### src/rtl/student_iis_pkg.sv
// rtl/student_iis_pkg.sv - shared types and helpers for the student_iis transmitter
package student_iis_pkg;

  typedef enum logic [1:0] {
    S_SYNC,
    S_GAP,
    S_DATA,
    S_PAD
  } iis_tx_state_e;

  // Width of the per-slot bit counter; never narrower than one bit
  function automatic int bit_cnt_width(input int word_width);
    return (word_width > 1) ? $clog2(word_width) : 1;
  endfunction

  // Shift count that places half an output LSB in input-word units
  function automatic int round_half_shift(input int in_width, input int word_width);
    return in_width - word_width - 1;
  endfunction

endpackage

### src/rtl/student_iis_tx_conv.sv
// rtl/student_iis_tx_conv.sv - FIR word to slot word conversion (rounding option: STUDENT_IIS_TX_ROUND_EN)
module student_iis_tx_conv
  import student_iis_pkg::*;
#(
  parameter int IN_WIDTH   = 24,
  parameter int WORD_WIDTH = 16
) (
  input  logic signed [IN_WIDTH-1:0]   sample_in,
  output logic        [WORD_WIDTH-1:0] word_out
);

  localparam int SHIFT = IN_WIDTH - WORD_WIDTH;

  if (SHIFT == 0) begin : g_pass
    assign word_out = sample_in;
  end else begin : g_conv
`ifdef STUDENT_IIS_TX_ROUND_EN
    localparam int HALF_SHIFT = round_half_shift(IN_WIDTH, WORD_WIDTH);
    localparam logic [IN_WIDTH:0]     HALF     = {{IN_WIDTH{1'b0}}, 1'b1} << HALF_SHIFT;
    localparam logic [WORD_WIDTH-1:0] WORD_MAX = {1'b0, {(WORD_WIDTH-1){1'b1}}};
    localparam logic [WORD_WIDTH-1:0] WORD_MIN = {1'b1, {(WORD_WIDTH-1){1'b0}}};

    logic [IN_WIDTH:0] sum;
    logic [SHIFT-1:0]  unused_frac;

    // One guard bit above the sign lets the half-LSB add overflow visibly instead of wrapping
    assign sum         = {sample_in[IN_WIDTH-1], sample_in} + HALF;
    assign unused_frac = sum[SHIFT-1:0];

    // Saturate when guard and sign disagree, otherwise keep the rounded upper bits
    always_comb begin
      if (sum[IN_WIDTH] != sum[IN_WIDTH-1]) begin
        word_out = sum[IN_WIDTH] ? WORD_MIN : WORD_MAX;
      end else begin
        word_out = sum[IN_WIDTH-1:SHIFT];
      end
    end
`else
    logic [SHIFT-1:0] unused_frac;

    // Arithmetic right shift then truncate is simply the upper slice
    assign unused_frac = sample_in[SHIFT-1:0];
    assign word_out    = sample_in[IN_WIDTH-1:SHIFT];
`endif
  end

endmodule

### src/rtl/student_iis_tx.sv
// rtl/student_iis_tx.sv - mono-in stereo-out I2S DAC transmitter (rounding option: STUDENT_IIS_TX_ROUND_EN)
module student_iis_tx
  import student_iis_pkg::*;
#(
  parameter int IN_WIDTH   = 24,
  parameter int WORD_WIDTH = 16,
  parameter int SLOT_BITS  = 32
) (
  input  logic                clk_i,
  input  logic                rst_i,
  input  logic                valid_strobe_in,
  input  logic [IN_WIDTH-1:0] sample_in,
  input  logic                BCLK_Fall,
  input  logic                LRCLK_Fall,
  input  logic                LRCLK_Rise,
  output logic                AC_DACDAT,
  output logic                overrun_o,
  output logic                underrun_o,
  output logic                busy_o
);

  if (WORD_WIDTH > IN_WIDTH) begin : g_bad_word_width
    $error("student_iis_tx: WORD_WIDTH must not exceed IN_WIDTH");
  end
  if (SLOT_BITS < WORD_WIDTH + 1) begin : g_bad_slot_bits
    $error("student_iis_tx: SLOT_BITS must leave room for the delay bit plus the word");
  end

  localparam int CNT_W = bit_cnt_width(WORD_WIDTH);
  localparam logic [CNT_W-1:0] CNT_MSB = CNT_W'(WORD_WIDTH - 1);
  localparam logic [CNT_W-1:0] CNT_ONE = CNT_W'(1);

  logic [WORD_WIDTH-1:0] conv_word;
  logic [WORD_WIDTH-1:0] pending;
  logic                  pending_vld;
  logic [WORD_WIDTH-1:0] frame;
  logic                  consume;
  iis_tx_state_e         state;
  logic [CNT_W-1:0]      bit_cnt;

  student_iis_tx_conv #(
    .IN_WIDTH  (IN_WIDTH),
    .WORD_WIDTH(WORD_WIDTH)
  ) u_conv (
    .sample_in(sample_in),
    .word_out (conv_word)
  );

  // A left-slot start takes the pending word if one is waiting
  assign consume = LRCLK_Fall && pending_vld;

  // Sample capture, frame load and overrun/underrun flagging
  always_ff @(posedge clk_i) begin
    if (rst_i) begin
      pending     <= '0;
      pending_vld <= 1'b0;
      frame       <= '0;
      overrun_o   <= 1'b0;
      underrun_o  <= 1'b0;
    end else begin
      overrun_o  <= valid_strobe_in && pending_vld && !consume;
      underrun_o <= LRCLK_Fall && !pending_vld;
      if (valid_strobe_in) begin
        pending     <= conv_word;
        pending_vld <= 1'b1;
      end else if (consume) begin
        pending_vld <= 1'b0;
      end
      if (consume) begin
        frame <= pending;
      end
    end
  end

  // Slot sequencer: advances only on BCLK falling edges, outputs registered
  always_ff @(posedge clk_i) begin
    if (rst_i) begin
      state      <= S_SYNC;
      bit_cnt    <= '0;
      AC_DACDAT  <= 1'b0;
      busy_o     <= 1'b0;
    end else if (BCLK_Fall) begin
      if (LRCLK_Fall || (LRCLK_Rise && state != S_SYNC)) begin
        state     <= S_GAP;
        AC_DACDAT <= 1'b0;
        busy_o    <= 1'b0;
      end else begin
        unique case (state)
          S_SYNC: begin
            AC_DACDAT <= 1'b0;
            busy_o    <= 1'b0;
          end
          S_GAP: begin
            state     <= S_DATA;
            bit_cnt   <= CNT_MSB;
            AC_DACDAT <= frame[CNT_MSB];
            busy_o    <= 1'b1;
          end
          S_DATA: begin
            if (bit_cnt == '0) begin
              state     <= S_PAD;
              AC_DACDAT <= 1'b0;
              busy_o    <= 1'b0;
            end else begin
              bit_cnt   <= bit_cnt - CNT_ONE;
              AC_DACDAT <= frame[bit_cnt - CNT_ONE];
            end
          end
          S_PAD: begin
            AC_DACDAT <= 1'b0;
            busy_o    <= 1'b0;
          end
          default: begin
            state     <= S_SYNC;
            AC_DACDAT <= 1'b0;
            busy_o    <= 1'b0;
          end
        endcase
      end
    end
  end

endmodule

### config.mk
export PLATFORM = ihp-sg13g2
export DESIGN_NAME = student_iis_tx
export DESIGN_NICKNAME = d
export VERILOG_FILES = /design/src/rtl/student_iis_pkg.sv /design/src/rtl/student_iis_tx_conv.sv /design/src/rtl/student_iis_tx.sv
export SDC_FILE = /design/constraint.sdc
export NUM_CORES = 1
export LEC_CHECK = 0
export ABC_CLOCK_PERIOD_IN_PS = 2400
export BUFFER_PORTS_ARGS = -buffer_cell sg13g2_buf_2
export CAP_MARGIN = 10
export CORE_ASPECT_RATIO = 1.25
export CORE_MARGIN = 17
export CORE_UTILIZATION = 29
export DETAILED_ROUTE_END_ITERATION = 16
export PLACE_DENSITY = 0.55
export REMOVE_ABC_BUFFERS = 1
export SETUP_SLACK_MARGIN = 0.1
export SYNTH_ARGS = -nofsm -noshare
export SYNTH_HDL_FRONTEND = slang
export SYNTH_SLANG_ARGS = --single-unit
### constraint.sdc
create_clock -name clk_i -period 2.4 [get_ports clk_i]
set_input_delay 0.48 -clock clk_i [delete_from_list [all_inputs] [get_ports clk_i]]
set_output_delay 0.48 -clock clk_i [all_outputs]
set_load 0.02 [all_outputs]
# After elaboration in Yosys (flattened, before gate mapping)
# Cells that the tools add are included.
# word_totals
register_bits	43
in_bits	30
out_inout_bits	4
elab_cells	50
# op_classes
n_addsub	1
magnitude_cmp	1
n_eq_ne	5
mux	15
n_bitwise	1
n_reduce_logical	18
# ops
cell	count
$pmux 4 s2	1
$mux 1	7
$pmux 1 s3	2
$reduce_bool 2->1	3
$logic_and 1x1->1	5
$lt 4x5->1 const B	1
$bmux 1 s4	1
$eq 2x2->1 const B	2
$logic_not 4->1	1
$mux 2	2
$mux 4	1
$pmux 2 s2	1
$reduce_and 4->1	1
$sub 4x1->4 const B	1
$ne 3x3->1 const B	1
$reduce_and 3->1	1
$reduce_bool 3->1	1
$eq 2x1->1 const B	1
$logic_not 1->1	2
$logic_not 2->1	1
$ne 2x2->1 const B	1
$reduce_and 2->1	1
$reduce_or 2->1	1
$logic_or 1x1->1	1
$not 1->1	1

# Longest topological paths before layout
# Gate-level depths: netlist of run 1.
# logic_depth
word_depth	6
mapped_depth	7

# Cells and area by module
# Synthesis of run 1 repeated with hierarchy kept, for this count alone.
# hier_totals
cells_unflattened	244
area_unflattened_um2	3833.8
# by_module_without_submodules
mod	n_inst	cells_each	area_per_inst_um2	seq_area_each_um2
student_iis_tx	1	228	3717.7	2106.5
student_iis_tx_conv	1	16	116.1	0.0

# Worst setup path before layout of run 1
# No wires, ideal clock.
# synth_timing
path_kind	input-to-reg
startpoint	input port LRCLK_Fall
endpoint	register AC_DACDAT
setup_ns	0.138
arrival_time_ns	1.008
required_time_ns	2.262
path_slack_ns	1.254
path_stages	5
cell_sequence	nor2_1 -> nand3_1 -> and2_1 -> and2_1 -> a221oi_1
# synth_via
elab_chain_len	2
# synth_rtl
item	line	text
start, declared	student_iis_tx.sv:14	input logic LRCLK_Fall,
$logic_or 1x1->1	student_iis_tx.sv:83	if (LRCLK_Fall || (LRCLK_Rise && state != S_SYNC)) begin
$mux 1	student_iis_tx.sv:83	
end signal, assigned	student_iis_tx.sv:96	AC_DACDAT <= frame[CNT_MSB];
end signal, assigned	student_iis_tx.sv:106	AC_DACDAT <= frame[bit_cnt - CNT_ONE];
end, declared	student_iis_tx.sv:16	output logic AC_DACDAT,
# Every way passes these cells.
# A chain may end at the register's enable or synchronous reset.

# Final worst setup path of run 1
# layout_timing
startpoint	register bit_cnt[1]
endpoint	register AC_DACDAT
# layout_via
elab_chain_len	6
# layout_rtl
item	line	text
start, declared	student_iis_tx.sv:39	logic [CNT_W-1:0] bit_cnt;
start signal, assigned	student_iis_tx.sv:105	bit_cnt <= bit_cnt - CNT_ONE;
$sub 4x1->4	student_iis_tx.sv:106	
$bmux 1 s4	student_iis_tx.sv:106	
$mux 1 (not written as such)	student_iis_tx.sv:106	
$mux 1 (*)	student_iis_tx.sv:100	if (bit_cnt == '0) begin
$pmux 1 s3 (*)	student_iis_tx.sv:88	unique case (state)
$mux 1 (*)	student_iis_tx.sv:83	
# Every way passes the cells marked *; elsewhere a longest branch is shown, timed or not. The select of a mux whose other input is x is not followed.

==> results of run 1 <==
==> cell type report <==
| type | count | area [sq um] | share of cell area (%) |
|---|---|---|---|
| multi-input combinational | 160 | 1410 | 32.1 |
| timing repair buffer | 43 | 357 | 8.13 |
| tie | 43 | 312 | 7.10 |
| sequential | 43 | 2110 | 47.9 |
| clock inverter | 5 | 27.2 | 0.619 |
| clock buffer | 9 | 131 | 2.97 |
| inverter | 9 | 49.0 | 1.11 |
==> power groups by stage <==
stage | registers (mW) | clock network [mW] | logic, mW
floorplan | 1.02 | 0 | 0.0380
global placement | 1.02 | 0 | 0.0756
detailed placement | 1.02 | 0 | 0.0768
CTS | 1.00 | 0.320 | 0.0771
global route | 1.01 | 0.354 | 0.0889
finish | 1.01 | 0.304 | 0.0765
==> worst max-delay path by stage <==
stage                    start   endpoint  slack [ps]  depth (start not counted)
floorplan           LRCLK_Fall  AC_DACDAT        1250                          5
global placement    LRCLK_Fall  AC_DACDAT        1040                          6
detailed placement  LRCLK_Fall  AC_DACDAT        1050                          6
CTS                 bit_cnt[1]  AC_DACDAT        1260                          7
global route        bit_cnt[1]  AC_DACDAT        1150                          7
finish              bit_cnt[1]  AC_DACDAT        1280                          7
==> state kept, by name, indices dropped and copies added, names as in the netlist <==
name	cells
AC_DACDAT	1
bit_cnt	4
busy_o	1
frame	16
overrun_o	1
pending	16
pending_vld	1
state	2
underrun_o	1
==> worst max-delay path, stage by stage (launching register included) <==
cell and delay, ps:
dfrbpq_1 200, buf_1 150, inv_1 130, a221oi_1 110
o21ai_1 110, and2_1 100, o21ai_1 50, a221oi_1 130
==> placed cells by master (no fill, tap or decap), types with 5 or more instances in the layout <==
cell type	synthesis	final
buf_4	0	9
tiehi	1	43
nand3_1	5	5
buf_2	1	25
o21ai_1	9	9
inv_1	9	14
and2_1	5	5
dfrbpq_1	43	43
a21oi_1	43	43
nand2_1	69	69
nor3_1	6	6
buf_1	12	18
==> kinds of logic (layout without fill, tap and decap cells) <==
kind of cell           after synthesis  count (layout)
AO/OA/AOI/OAI                       58              58
buffers and inverters               24              66
flip-flops                          43              43
multiplexers                         1               1
other                                1              43
AND/OR/NAND/NOR                    101             101
==> through the flow <==
stage          util [%]  hold slack [ps]  cells  power (mW)
2_1_floorplan         -              257    255        1.06
3_3_place_gp       34.7              276    298        1.09
3_5_place_dp       34.7              279    298        1.09
4_1_cts            36.0              290    312        1.40
5_1_grt            36.0              307    312        1.45
6_report           36.0              289    312        1.39
==> per-layer routing <==
layer   up-vias  share of wire, %  track usage [%]
Metal5        -                 0                0
Metal3        8                45             6.56
Metal2      691                54             10.1
Metal1      924                 -                -
Metal4        0              0.96                0
==> impl_metrics.py, run 1 <==
metrics = {
    "outcome": {
        "run_status": "completed",
    },
    "power_and_ir_drop": {
        "internal-power_mw": 1.17,
        "vdd_drop_max_mv": 1.91,
        "switching_share_pct": 15.6,
        "cellLeakagePower_nw": 491,
        "sequential_power_share_pct": 72.5,
        "logic_gate_share_of_total_power_pct": 5.5,
        "clock_power_share_pct": 22.0,
        "switchingPower_mw": 0.216,
        "power-per-cell-area_mw_per_mm2": 315,
    },
    "synth": {
        "synthFlopType": "dfrbpq_1",
        "synth_comb_area_leader": "simple AND/OR/NAND/NOR gates",
        "yosys_register_bits": 43,
        "synth-xor-area-share_pct": 0,
        "post_synth_num_cell_types": 27,
        "synth_warnings": 1,
        "synth_top_cells_by_count": "nand2_1, a21oi_1, dfrbpq_1",
        "synth.area.mux_share_pct": 1.02,
        "syn_area_per_cell_sq_um": 16.3,
        "yosysSeqAreaShare_pct": 56.7,
        "synth.area.top_cells": "dfrbpq_1, nand2_1, a21oi_1",
        "syn_inst": 228,
        "synth.cell_area_sq_mm": 0.00372,
        "yosysTopAreaCellShare_pct": 56.7,
        "most_instantiated_library_cell_after_synthesis": "nand2_1",
        "synth_compound_gate_area_share_pct": 14.9,
        "synth-simple-area-share_pct": 22.1,
        "post-synth-top-area-cell": "dfrbpq_1",
    },
    "sta": {
        "setup-violations-final": 0,
        "fin_setup_tns_ps": 0,
        "period_needed_ps": 1120,
        "worst_clock_skew_ps": 3.37,
        "slew_headroom_pct": 90.6,
        "fmaxAchievable_mhz": 894,
        "final-max-slew-violation-count": 0,
        "post-route-period-util_pct": 46.6,
        "tightestPinTransition_ps": 235,
        "rsz0062_at_grt": "no",
        "post-route-worst-setup-slack_ps": 1280,
        "final_hold_viol_count": 0,
        "pins_over_their_fanout_limit": 0,
    },
    "place": {
        "dpl_cell_area_sq_mm": 0.00424,
        "hpwl_after_detailed_placement_um": 4600,
        "routabilityCongestion": 0.455,
        "numPortBuffers": 25,
        "place_ws_ps": 1050,
    },
    "cts": {
        "tritoncts.num_buffers": 9,
        "clk-insertion-delay-late_ps": 230,
        "cts_tree": "done",
        "postCtsSetupRepairBufs": 0,
        "ctsHtreeMaxLevel": 3,
        "cts-resized-gates": 0,
        "cts.root.buffer_cell": "buf_4",
        "ctsLongestPathBuffers": 2,
        "cts_hold_buffers": 0,
        "cts.clk_slew.worst_paths_ps": 40,
        "cts_num_sinks": 43,
    },
    "finish": {
        "filler_cells_inserted": 830,
        "syn_to_final_growth_pct": 18.2,
        "final_net_count": 339,
        "antennaDiodeCount": 0,
        "layout-drive-gt1-share_pct": 12.2,
        "finalInstanceArea_sq_mm": 0.00439,
    },
    "critical_path": {
        "required_ps": 2490,
        "ff2ff_path_depth": 7,
        "reg2reg_slack_ps": 1280,
        "endpoint_kind": "flip-flop",
        "startpoint_type": "flip-flop",
        "worstSetupPathType": "flip-flop to flip-flop",
        "timing.critical_path.fanout_max": 8,
        "worst_r2r_startpoint": "bit_cnt[1]",
        "worst_ep_arrival_time_ps": 1210,
        "regToRegEndpoint": "AC_DACDAT",
    },
    "hold_path": {
        "hold_path.class": "flip-flop to flip-flop",
        "terminating_pin_of_the_worst_hold_path": "frame[5]",
        "hp-start": "pending[5]",
        "worst_hold_path.num_cells": 2,
    },
    "grt": {
        "grt_pass1_vias": 1794,
        "grt_max_degree": 9,
        "global_route.usage.total_pct": 4.08,
        "grt_first_pass_wirelength_um": 9960,
        "antenna_found_initial": 0,
        "grt.overflow.total": 0,
    },
    "floorplanning": {
        "die_width_um": 135,
        "chipHeight_um": 161,
        "core_area_sq_mm": 0.0122,
        "core.rowCount": 32,
        "pin_count": 34,
        "fp.dieArea_sq_mm": 0.0217,
        "tapCellCount": 0,
        "initial_core_util_pct": 30.5,
    },
    "routing": {
        "vias": 1623,
        "detail_route.wirelength.metal2_um": 3170,
        "finalWirelength_um": 5830,
        "wl_metal3_um": 2600,
        "initialDrtViolationCount": 67,
        "metal4RoutedLength_um": 56,
        "drc": 0,
        "antenna_violating_nets_post_route": 0,
        "vias_per_std_cell": 5.20,
        "detailedRoute.firstPassIterationCount": 4,
        "wire_per_inst_um": 18.7,
    },
    "job": {
        "maxCapViolations": 0,
    },
}
Power figures use the tool's default switching activity.
==> inputs of run 2 (changes only) <==
--- a/config.mk
+++ b/config.mk
@@ -5,14 +5,15 @@
 export SDC_FILE = /design/constraint.sdc
 export NUM_CORES = 1
 export LEC_CHECK = 0
-export ABC_CLOCK_PERIOD_IN_PS = 2400
+export ABC_AREA = 1
+export ABC_CLOCK_PERIOD_IN_PS = 1000
 export BUFFER_PORTS_ARGS = -buffer_cell sg13g2_buf_2
 export CAP_MARGIN = 10
 export CORE_ASPECT_RATIO = 1.25
 export CORE_MARGIN = 17
 export CORE_UTILIZATION = 29
 export DETAILED_ROUTE_END_ITERATION = 16
-export PLACE_DENSITY = 0.55
+export PLACE_DENSITY = 0.57
 export REMOVE_ABC_BUFFERS = 1
 export SETUP_SLACK_MARGIN = 0.1
 export SYNTH_ARGS = -nofsm -noshare
==> constraint.sdc (replaced) <==
create_clock -name clk_i -period 1 [get_ports clk_i]
set_input_delay 0.2 -clock clk_i [delete_from_list [all_inputs] [get_ports clk_i]]
set_output_delay 0.2 -clock clk_i [all_outputs]
set_load 0.02 [all_outputs]
==> run 2 against run 1 <==
Final cell count up 13%. Routed wire length rose by 7.6%. Combinational power increased to 3.9 times the previous value. Sequential power is 140% higher. Critical path depth rose by 1. Via count rose by 5.7%. Non-clock buffer count increased by 26. Maximum frequency is 17% higher. Flip-flop and latch count stayed put. Largest cell class unchanged. Largest power group unchanged.
==> impl_metrics.py, run 2 <==
metrics = {
    "outcome": {
        "run_status": "completed",
    },
    "floorplanning": {
        "core.rowCount": 32,
        "core_area_sq_mm": 0.0121,
        "die_width_um": 135,
        "chipHeight_um": 160,
        "initial_core_util_pct": 30.4,
        "tapCellCount": 0,
        "pin_count": 34,
        "fp.dieArea_sq_mm": 0.0216,
    },
    "synth": {
        "synthFlopType": "dfrbpq_1",
        "yosysSeqAreaShare_pct": 57.2,
        "most_instantiated_library_cell_after_synthesis": "dfrbpq_1",
        "post-synth-top-area-cell": "dfrbpq_1",
        "yosysTopAreaCellShare_pct": 57.2,
        "synth.area.top_cells": "dfrbpq_1, a21oi_1, o21ai_1",
        "synth_warnings": 1,
        "synth.cell_area_sq_mm": 0.00369,
        "syn_area_per_cell_sq_um": 15.5,
        "synth_top_cells_by_count": "dfrbpq_1, a21oi_1, inv_1",
        "post_synth_num_cell_types": 21,
        "yosys_register_bits": 43,
        "syn_inst": 238,
    },
    "finish": {
        "layout.cells.most_common_list": "tiehi, dfrbpq_1, inv_1, a21oi_1",
        "largest_regs": "frame (16), pending (16), bit_cnt (4)",
        "final_net_count": 381,
        "finalInstanceArea_sq_mm": 0.00475,
        "antennaDiodeCount": 0,
        "layout_commonest_cell": "tiehi",
        "multi_input_logic_area_sq_mm": 0.00138,
        "utilization_pct": 39.1,
        "sequential_cell_area_sq_mm": 0.00211,
        "syn_to_final_growth_pct": 28.9,
        "layout-drive-gt1-share_pct": 22.0,
        "filler_cells_inserted": 822,
    },
    "critical_path": {
        "worst_r2r_startpoint": "state[0]",
        "crit_chain": "o21ai_1 > nand2_2 > nor2_2 > buf_1 > nand2_1 > nor2b_1 > nand2_2 > a21oi_2",
        "path_common_cell": "nand2_2",
        "reg2reg_slack_ps": 40,
        "worstSetupPathType": "flip-flop to flip-flop",
        "endpoint_kind": "flip-flop",
        "regToRegEndpoint": "AC_DACDAT",
        "worst_path_largest_cell_delay_ps": 200,
        "ff2ff_path_depth": 8,
        "timing.critical_path.fanout_max": 4,
        "worst_ep_arrival_time_ps": 1070,
        "startpoint_type": "flip-flop",
        "required_ps": 1110,
        "timing.critical_path.slowest_stage_cell": "dfrbpq_2",
    },
    "routing": {
        "vias": 1715,
        "vias_per_std_cell": 4.84,
        "finalWirelength_um": 6270,
        "detailedRoute.firstPassIterationCount": 3,
        "wire_per_inst_um": 17.7,
        "drc": 0,
        "antenna_violating_nets_post_route": 0,
        "initialDrtViolationCount": 45,
    },
    "power_and_ir_drop": {
        "clock_power_share_pct": 21.0,
        "cellLeakagePower_nw": 470,
        "sequential_power_share_pct": 70.4,
        "switching_share_pct": 17.0,
        "internal-power_mw": 2.91,
        "power-per-cell-area_mw_per_mm2": 738,
        "logic_gate_share_of_total_power_pct": 8.6,
        "switchingPower_mw": 0.596,
        "vdd_drop_max_mv": 7.29,
    },
    "place": {
        "numPortBuffers": 25,
        "dpl_cell_area_sq_mm": 0.00440,
        "hpwl_after_detailed_placement_um": 4710,
        "routabilityCongestion": 0.456,
    },
    "hold_path": {
        "terminating_pin_of_the_worst_hold_path": "pending[5]",
        "worst_hold_path.num_cells": 3,
        "hold_path.class": "input pin to flip-flop",
        "hp-start": "sample_in[13]",
    },
    "cts": {
        "clk-insertion-delay-late_ps": 230,
        "cts_hold_buffers": 0,
        "cts_num_sinks": 43,
        "cts_tree": "done",
        "tritoncts.num_buffers": 9,
        "cts.root.buffer_cell": "buf_4",
        "cts.clk_slew.worst_paths_ps": 50,
        "ctsHtreeMaxLevel": 3,
        "ctsLongestPathBuffers": 2,
    },
    "job": {
        "maxCapViolations": 0,
    },
    "sta": {
        "rsz0062_at_grt": "yes",
        "setup-violations-final": 0,
        "slew_headroom_pct": 94.2,
        "fmaxAchievable_mhz": 1040,
        "tightestPinTransition_ps": 145,
        "worst_clock_skew_ps": 2.61,
        "fin_setup_tns_ps": 0,
        "pins_over_their_fanout_limit": 0,
        "period_needed_ps": 958,
        "post-route-period-util_pct": 95.8,
        "final-max-slew-violation-count": 0,
        "final_hold_viol_count": 0,
    },
    "grt": {
        "grt.overflow.total": 0,
        "grt_max_degree": 9,
        "grt_pass1_vias": 1887,
        "global_route.usage.total_pct": 4.36,
        "antenna_found_initial": 0,
        "grt_first_pass_wirelength_um": 10500,
    },
}
-- run 2: cell count changes after synthesis, moves of 4 or more --
cell / before / now
nor2_1: 4 / 13
inv_1: 9 / 36
buf_1: 12 / 5
nand2_2: 0 / 4
o21ai_1: 9 / 35
nand2_1: 69 / 27
and2_1: 5 / 1
-- run 2: final cells by class --
cell class,instances,area share [%]
Timing Repair Buffer,69,12.2
Clock buffer,9,2.75
Multi-Input combinational cell,148,29.0
Clock inverter,5,0.573
Sequential cell,43,44.5
Inverter,37,4.35
Tie cell,43,6.57
-- run 2: what timing repair did --
action,CTS,global route
setup endpoints to repair,8,8
gates resized for setup,10,14
pin swaps,5,11
setup buffers,8,5
-- run 2: per-layer routing --
metal   vias to the layer above  global-route usage (%)  routed length (um)
Metal1                      997                       -                   -
Metal2                      714                    11.0                3680
Metal5                        -                       0                   0
Metal4                        0                       0                  36
Metal3                        4                    6.85                2560
-- run 2: worst max path at each step --
| stage | slack, ps | from | to |
|---|---|---|---|
| after global placement | 30 | state[0] | bit_cnt[0] |
| final | 40 | state[0] | AC_DACDAT |
| after global routing | -40 | bit_cnt[1] | AC_DACDAT |
| after detailed placement | 9 | LRCLK_Fall | bit_cnt[0] |
| after CTS | 60 | state[0] | bit_cnt[0] |
| after floorplan | 110 | bit_cnt[1] | bit_cnt[0] |
-- run 2: power groups by stage --
stage,registers [mW],clock network [mW],logic (mW)
after floorplan,2.49,0,0.157
after global placement,2.49,0,0.264
after detailed placement,2.50,0,0.270
after CTS,2.47,0.775,0.282
after global routing,2.47,0.853,0.346
final,2.47,0.737,0.301
-- run 2: stage by stage --
step | setup slack, ps | power [mW] | hold WS [ps] | cells
2_1_floorplan | 108 | 2.65 | 253 | 271
3_3_place_gp | 25.4 | 2.76 | 270 | 327
3_5_place_dp | 8.62 | 2.76 | 281 | 327
4_1_cts | 55.6 | 3.52 | 117 | 349
5_1_grt | -39.7 | 3.67 | 107 | 354
6_report | 41.6 | 3.51 | 131 | 354
-- run 2: critical path, delay by kind of cell (launching register included) --
kind,cells,cell delay [ps]
AND/OR/NAND/NOR,5,390
buffers and inverters,1,90
AO/OA/AOI/OAI,2,180
flip-flops,1,200
-- run 2: kinds of logic (layout without fill, tap and decap cells) --
group,count (synthesis),in the layout,synth area share (%)
xor gates and xnor gates,1,1,0.394
DFF,43,43,57.2
buffers and inverters,46,120,7.48
and+or+nand+nor,71,71,16.0
AOI/OAI and AO/OA,76,76,18.8
other,1,43,0.197
==> inputs of run 3 (changes only) <==
--- a/config.mk
+++ b/config.mk
@@ -9,11 +9,13 @@
 export ABC_CLOCK_PERIOD_IN_PS = 1000
 export BUFFER_PORTS_ARGS = -buffer_cell sg13g2_buf_2
 export CAP_MARGIN = 10
+export CELL_PAD_IN_SITES_DETAIL_PLACEMENT = 1
+export CELL_PAD_IN_SITES_GLOBAL_PLACEMENT = 1
 export CORE_ASPECT_RATIO = 1.25
 export CORE_MARGIN = 17
 export CORE_UTILIZATION = 29
 export DETAILED_ROUTE_END_ITERATION = 16
-export PLACE_DENSITY = 0.57
+export PLACE_DENSITY_LB_ADDON = 0.1
 export REMOVE_ABC_BUFFERS = 1
 export SETUP_SLACK_MARGIN = 0.1
 export SYNTH_ARGS = -nofsm -noshare
==> run 3 against run 2 <==
The flow now finishes with violations (setup timing). Sequential power hardly changed. Utilization increased by 0.25 points. Via count is 0.47% higher. Maximum frequency fell by 5.5%. Design area grew 0.65%. Non-clock buffer count up 4. Critical endpoint is now bit_cnt[1]. Count of clock-buffer cells in the layout is the same. Critical path depth increased by 2. Routed wire length grew 3.9%. Power up 0.15%. Clock skew grew 1.3 ps.
==> impl_metrics.py, run 3 (same netlist as run 2, synthesis figures left out) <==
metrics = {
    "finish": {
        "final_net_count": 385,
        "antennaDiodeCount": 0,
        "layout_commonest_cell": "tiehi",
        "layout.cells.most_common_list": "tiehi, buf_1, dfrbpq_1, a21oi_1, inv_1",
        "layout-drive-gt1-share_pct": 20.7,
        "syn_to_final_growth_pct": 29.7,
        "largest_regs": "frame (16), pending (16), bit_cnt (4)",
        "multi_input_logic_area_sq_mm": 0.00137,
        "sequential_cell_area_sq_mm": 0.00211,
        "filler_cells_inserted": 919,
    },
    "routing": {
        "initialDrtViolationCount": 46,
        "antenna_violating_nets_post_route": 0,
        "detailedRoute.firstPassIterationCount": 4,
        "wire_per_inst_um": 18.2,
        "drc": 0,
        "finalWirelength_um": 6520,
        "vias_per_std_cell": 4.81,
        "vias": 1723,
    },
    "grt": {
        "antenna_found_initial": 0,
        "grt_max_degree": 9,
        "global_route.usage.total_pct": 4.53,
        "grt.overflow.total": 0,
        "grt_pass1_vias": 1904,
        "grt_first_pass_wirelength_um": 10900,
    },
    "place": {
        "hpwl_after_detailed_placement_um": 4980,
        "routabilityCongestion": 0.456,
        "place_ws_ps": 4.50,
        "numPortBuffers": 25,
    },
    "critical_path": {
        "worstSetupPathType": "flip-flop to flip-flop",
        "required_ps": 1110,
        "endpoint_kind": "flip-flop",
        "ff2ff_path_depth": 10,
        "startpoint_type": "flip-flop",
        "worst_ep_arrival_time_ps": 1120,
        "timing.critical_path.slowest_stage_cell": "dfrbpq_2",
        "worst_r2r_startpoint": "bit_cnt[1]",
        "regToRegEndpoint": "bit_cnt[1]",
        "reg2reg_slack_ps": -10,
        "worst_path_largest_cell_delay_ps": 210,
        "crit_chain": "nor2_2 > nand3_1 > nand2_2 > nor2_2 > inv_2 > nand2_2 > buf_1 > nand3_1 > nand2_1 > nor2_1",
        "timing.critical_path.fanout_max": 5,
    },
    "sta": {
        "final-max-slew-violation-count": 0,
        "post-route-worst-setup-slack_ps": -13.9,
        "post-route-period-util_pct": 101,
        "final_hold_viol_count": 0,
        "pins_over_their_fanout_limit": 0,
        "tightestPinTransition_ps": 154,
        "period_needed_ps": 1010,
        "rsz0062_at_grt": "yes",
        "fin_setup_tns_ps": -13.9,
        "fmaxAchievable_mhz": 986,
        "slew_headroom_pct": 93.8,
        "worst_clock_skew_ps": 3.89,
        "finalHoldWorstSlack_ps": 134,
        "setup-violations-final": 1,
    },
    "hold_path": {
        "worst_hold_path.num_cells": 3,
        "hp-start": "sample_in[12]",
        "hold_path.class": "input pin to flip-flop",
        "terminating_pin_of_the_worst_hold_path": "pending[4]",
    },
    "job": {
        "maxCapViolations": 0,
    },
    "outcome": {
        "run_status": "finished with violations",
        "violations": "setup timing",
    },
    "cts": {
        "cts_tree": "done",
        "clk-insertion-delay-late_ps": 230,
        "cts.root.buffer_cell": "buf_4",
        "cts.clk_slew.worst_paths_ps": 40,
        "cts_num_sinks": 43,
        "ctsHtreeMaxLevel": 3,
        "tritoncts.num_buffers": 9,
        "cts_hold_buffers": 0,
        "ctsLongestPathBuffers": 2,
    },
    "floorplanning": {
        "core_area_sq_mm": 0.0121,
        "fp.dieArea_sq_mm": 0.0216,
        "initial_core_util_pct": 30.4,
        "chipHeight_um": 160,
        "core.rowCount": 32,
        "tapCellCount": 0,
        "die_width_um": 135,
        "pin_count": 34,
    },
    "power_and_ir_drop": {
        "vdd_drop_max_mv": 14.4,
        "power-per-cell-area_mw_per_mm2": 734,
        "cellLeakagePower_nw": 441,
    },
}
## run 3: cell types whose count changed in the layout (fill, tap and decap cells not counted), moves of 3 or more
cell	delta
nor2_2	+3
a21oi_1	+3
a21oi_2	-3
nor2_1	-3
buf_1	+8
buf_2	-5
## run 3: per-stage QoR
stage / utilization, % / power (mW) / std cells / instance area (sq um)
after floorplan: - / 2.65 / 271 / 3920
after global placement: 36.6 / 2.77 / 332 / 4450
after detailed placement: 36.6 / 2.77 / 332 / 4450
after CTS: 38.4 / 3.54 / 350 / 4660
after global routing: 39.4 / 3.67 / 358 / 4780
final: 39.4 / 3.51 / 358 / 4780
## run 3: per-layer routing
metal   routed length, um  GRT usage (%)
Metal2               3810           11.6
Metal3               2690           6.95
Metal4                 17              0
Metal5                  0              0
## run 3: layout make-up
type,count,area share (%)
inverter,37,4.36
multi-input combinational,148,28.7
sequential,43,44.2
clock inverter,5,0.569
tie,43,6.53
timing repair buffer,73,12.9
clock buffer,9,2.73
## run 3: report_power, final
| part | total (mW) | switching (mW) | internal [mW] |
|---|---|---|---|
| registers | 2.47 | 0.0281 | 2.44 |
| logic | 0.301 | 0.175 | 0.126 |
| clock network | 0.742 | 0.396 | 0.346 |
## run 3: repair_timing
item | 4_1_cts | 5_1_grt
gates resized for setup | 8 | 16
setup endpoints to repair | 8 | 8
pin swaps | 5 | 11
setup buffers | 4 | 8
## run 3: worst max path at each step
| stage | slack (ps) | depth (start not counted) | from | endpoint |
|---|---|---|---|---|
| floorplan | 110 | 10 | bit_cnt[1] | bit_cnt[0] |
| global placement | 6 | 9 | bit_cnt[1] | bit_cnt[0] |
| detailed placement | 4 | 9 | state[0] | bit_cnt[1] |
| CTS | 20 | 9 | state[0] | bit_cnt[0] |
| global route | -100 | 10 | state[0] | bit_cnt[1] |
| finish | -10 | 10 | bit_cnt[1] | bit_cnt[1] |
## run 3: critical path, delay by kind of cell, from the launching register on
kind / cells / cell delay, ps
buf+inv: 2 / 110
simple gates: 8 / 560
flops: 1 / 210
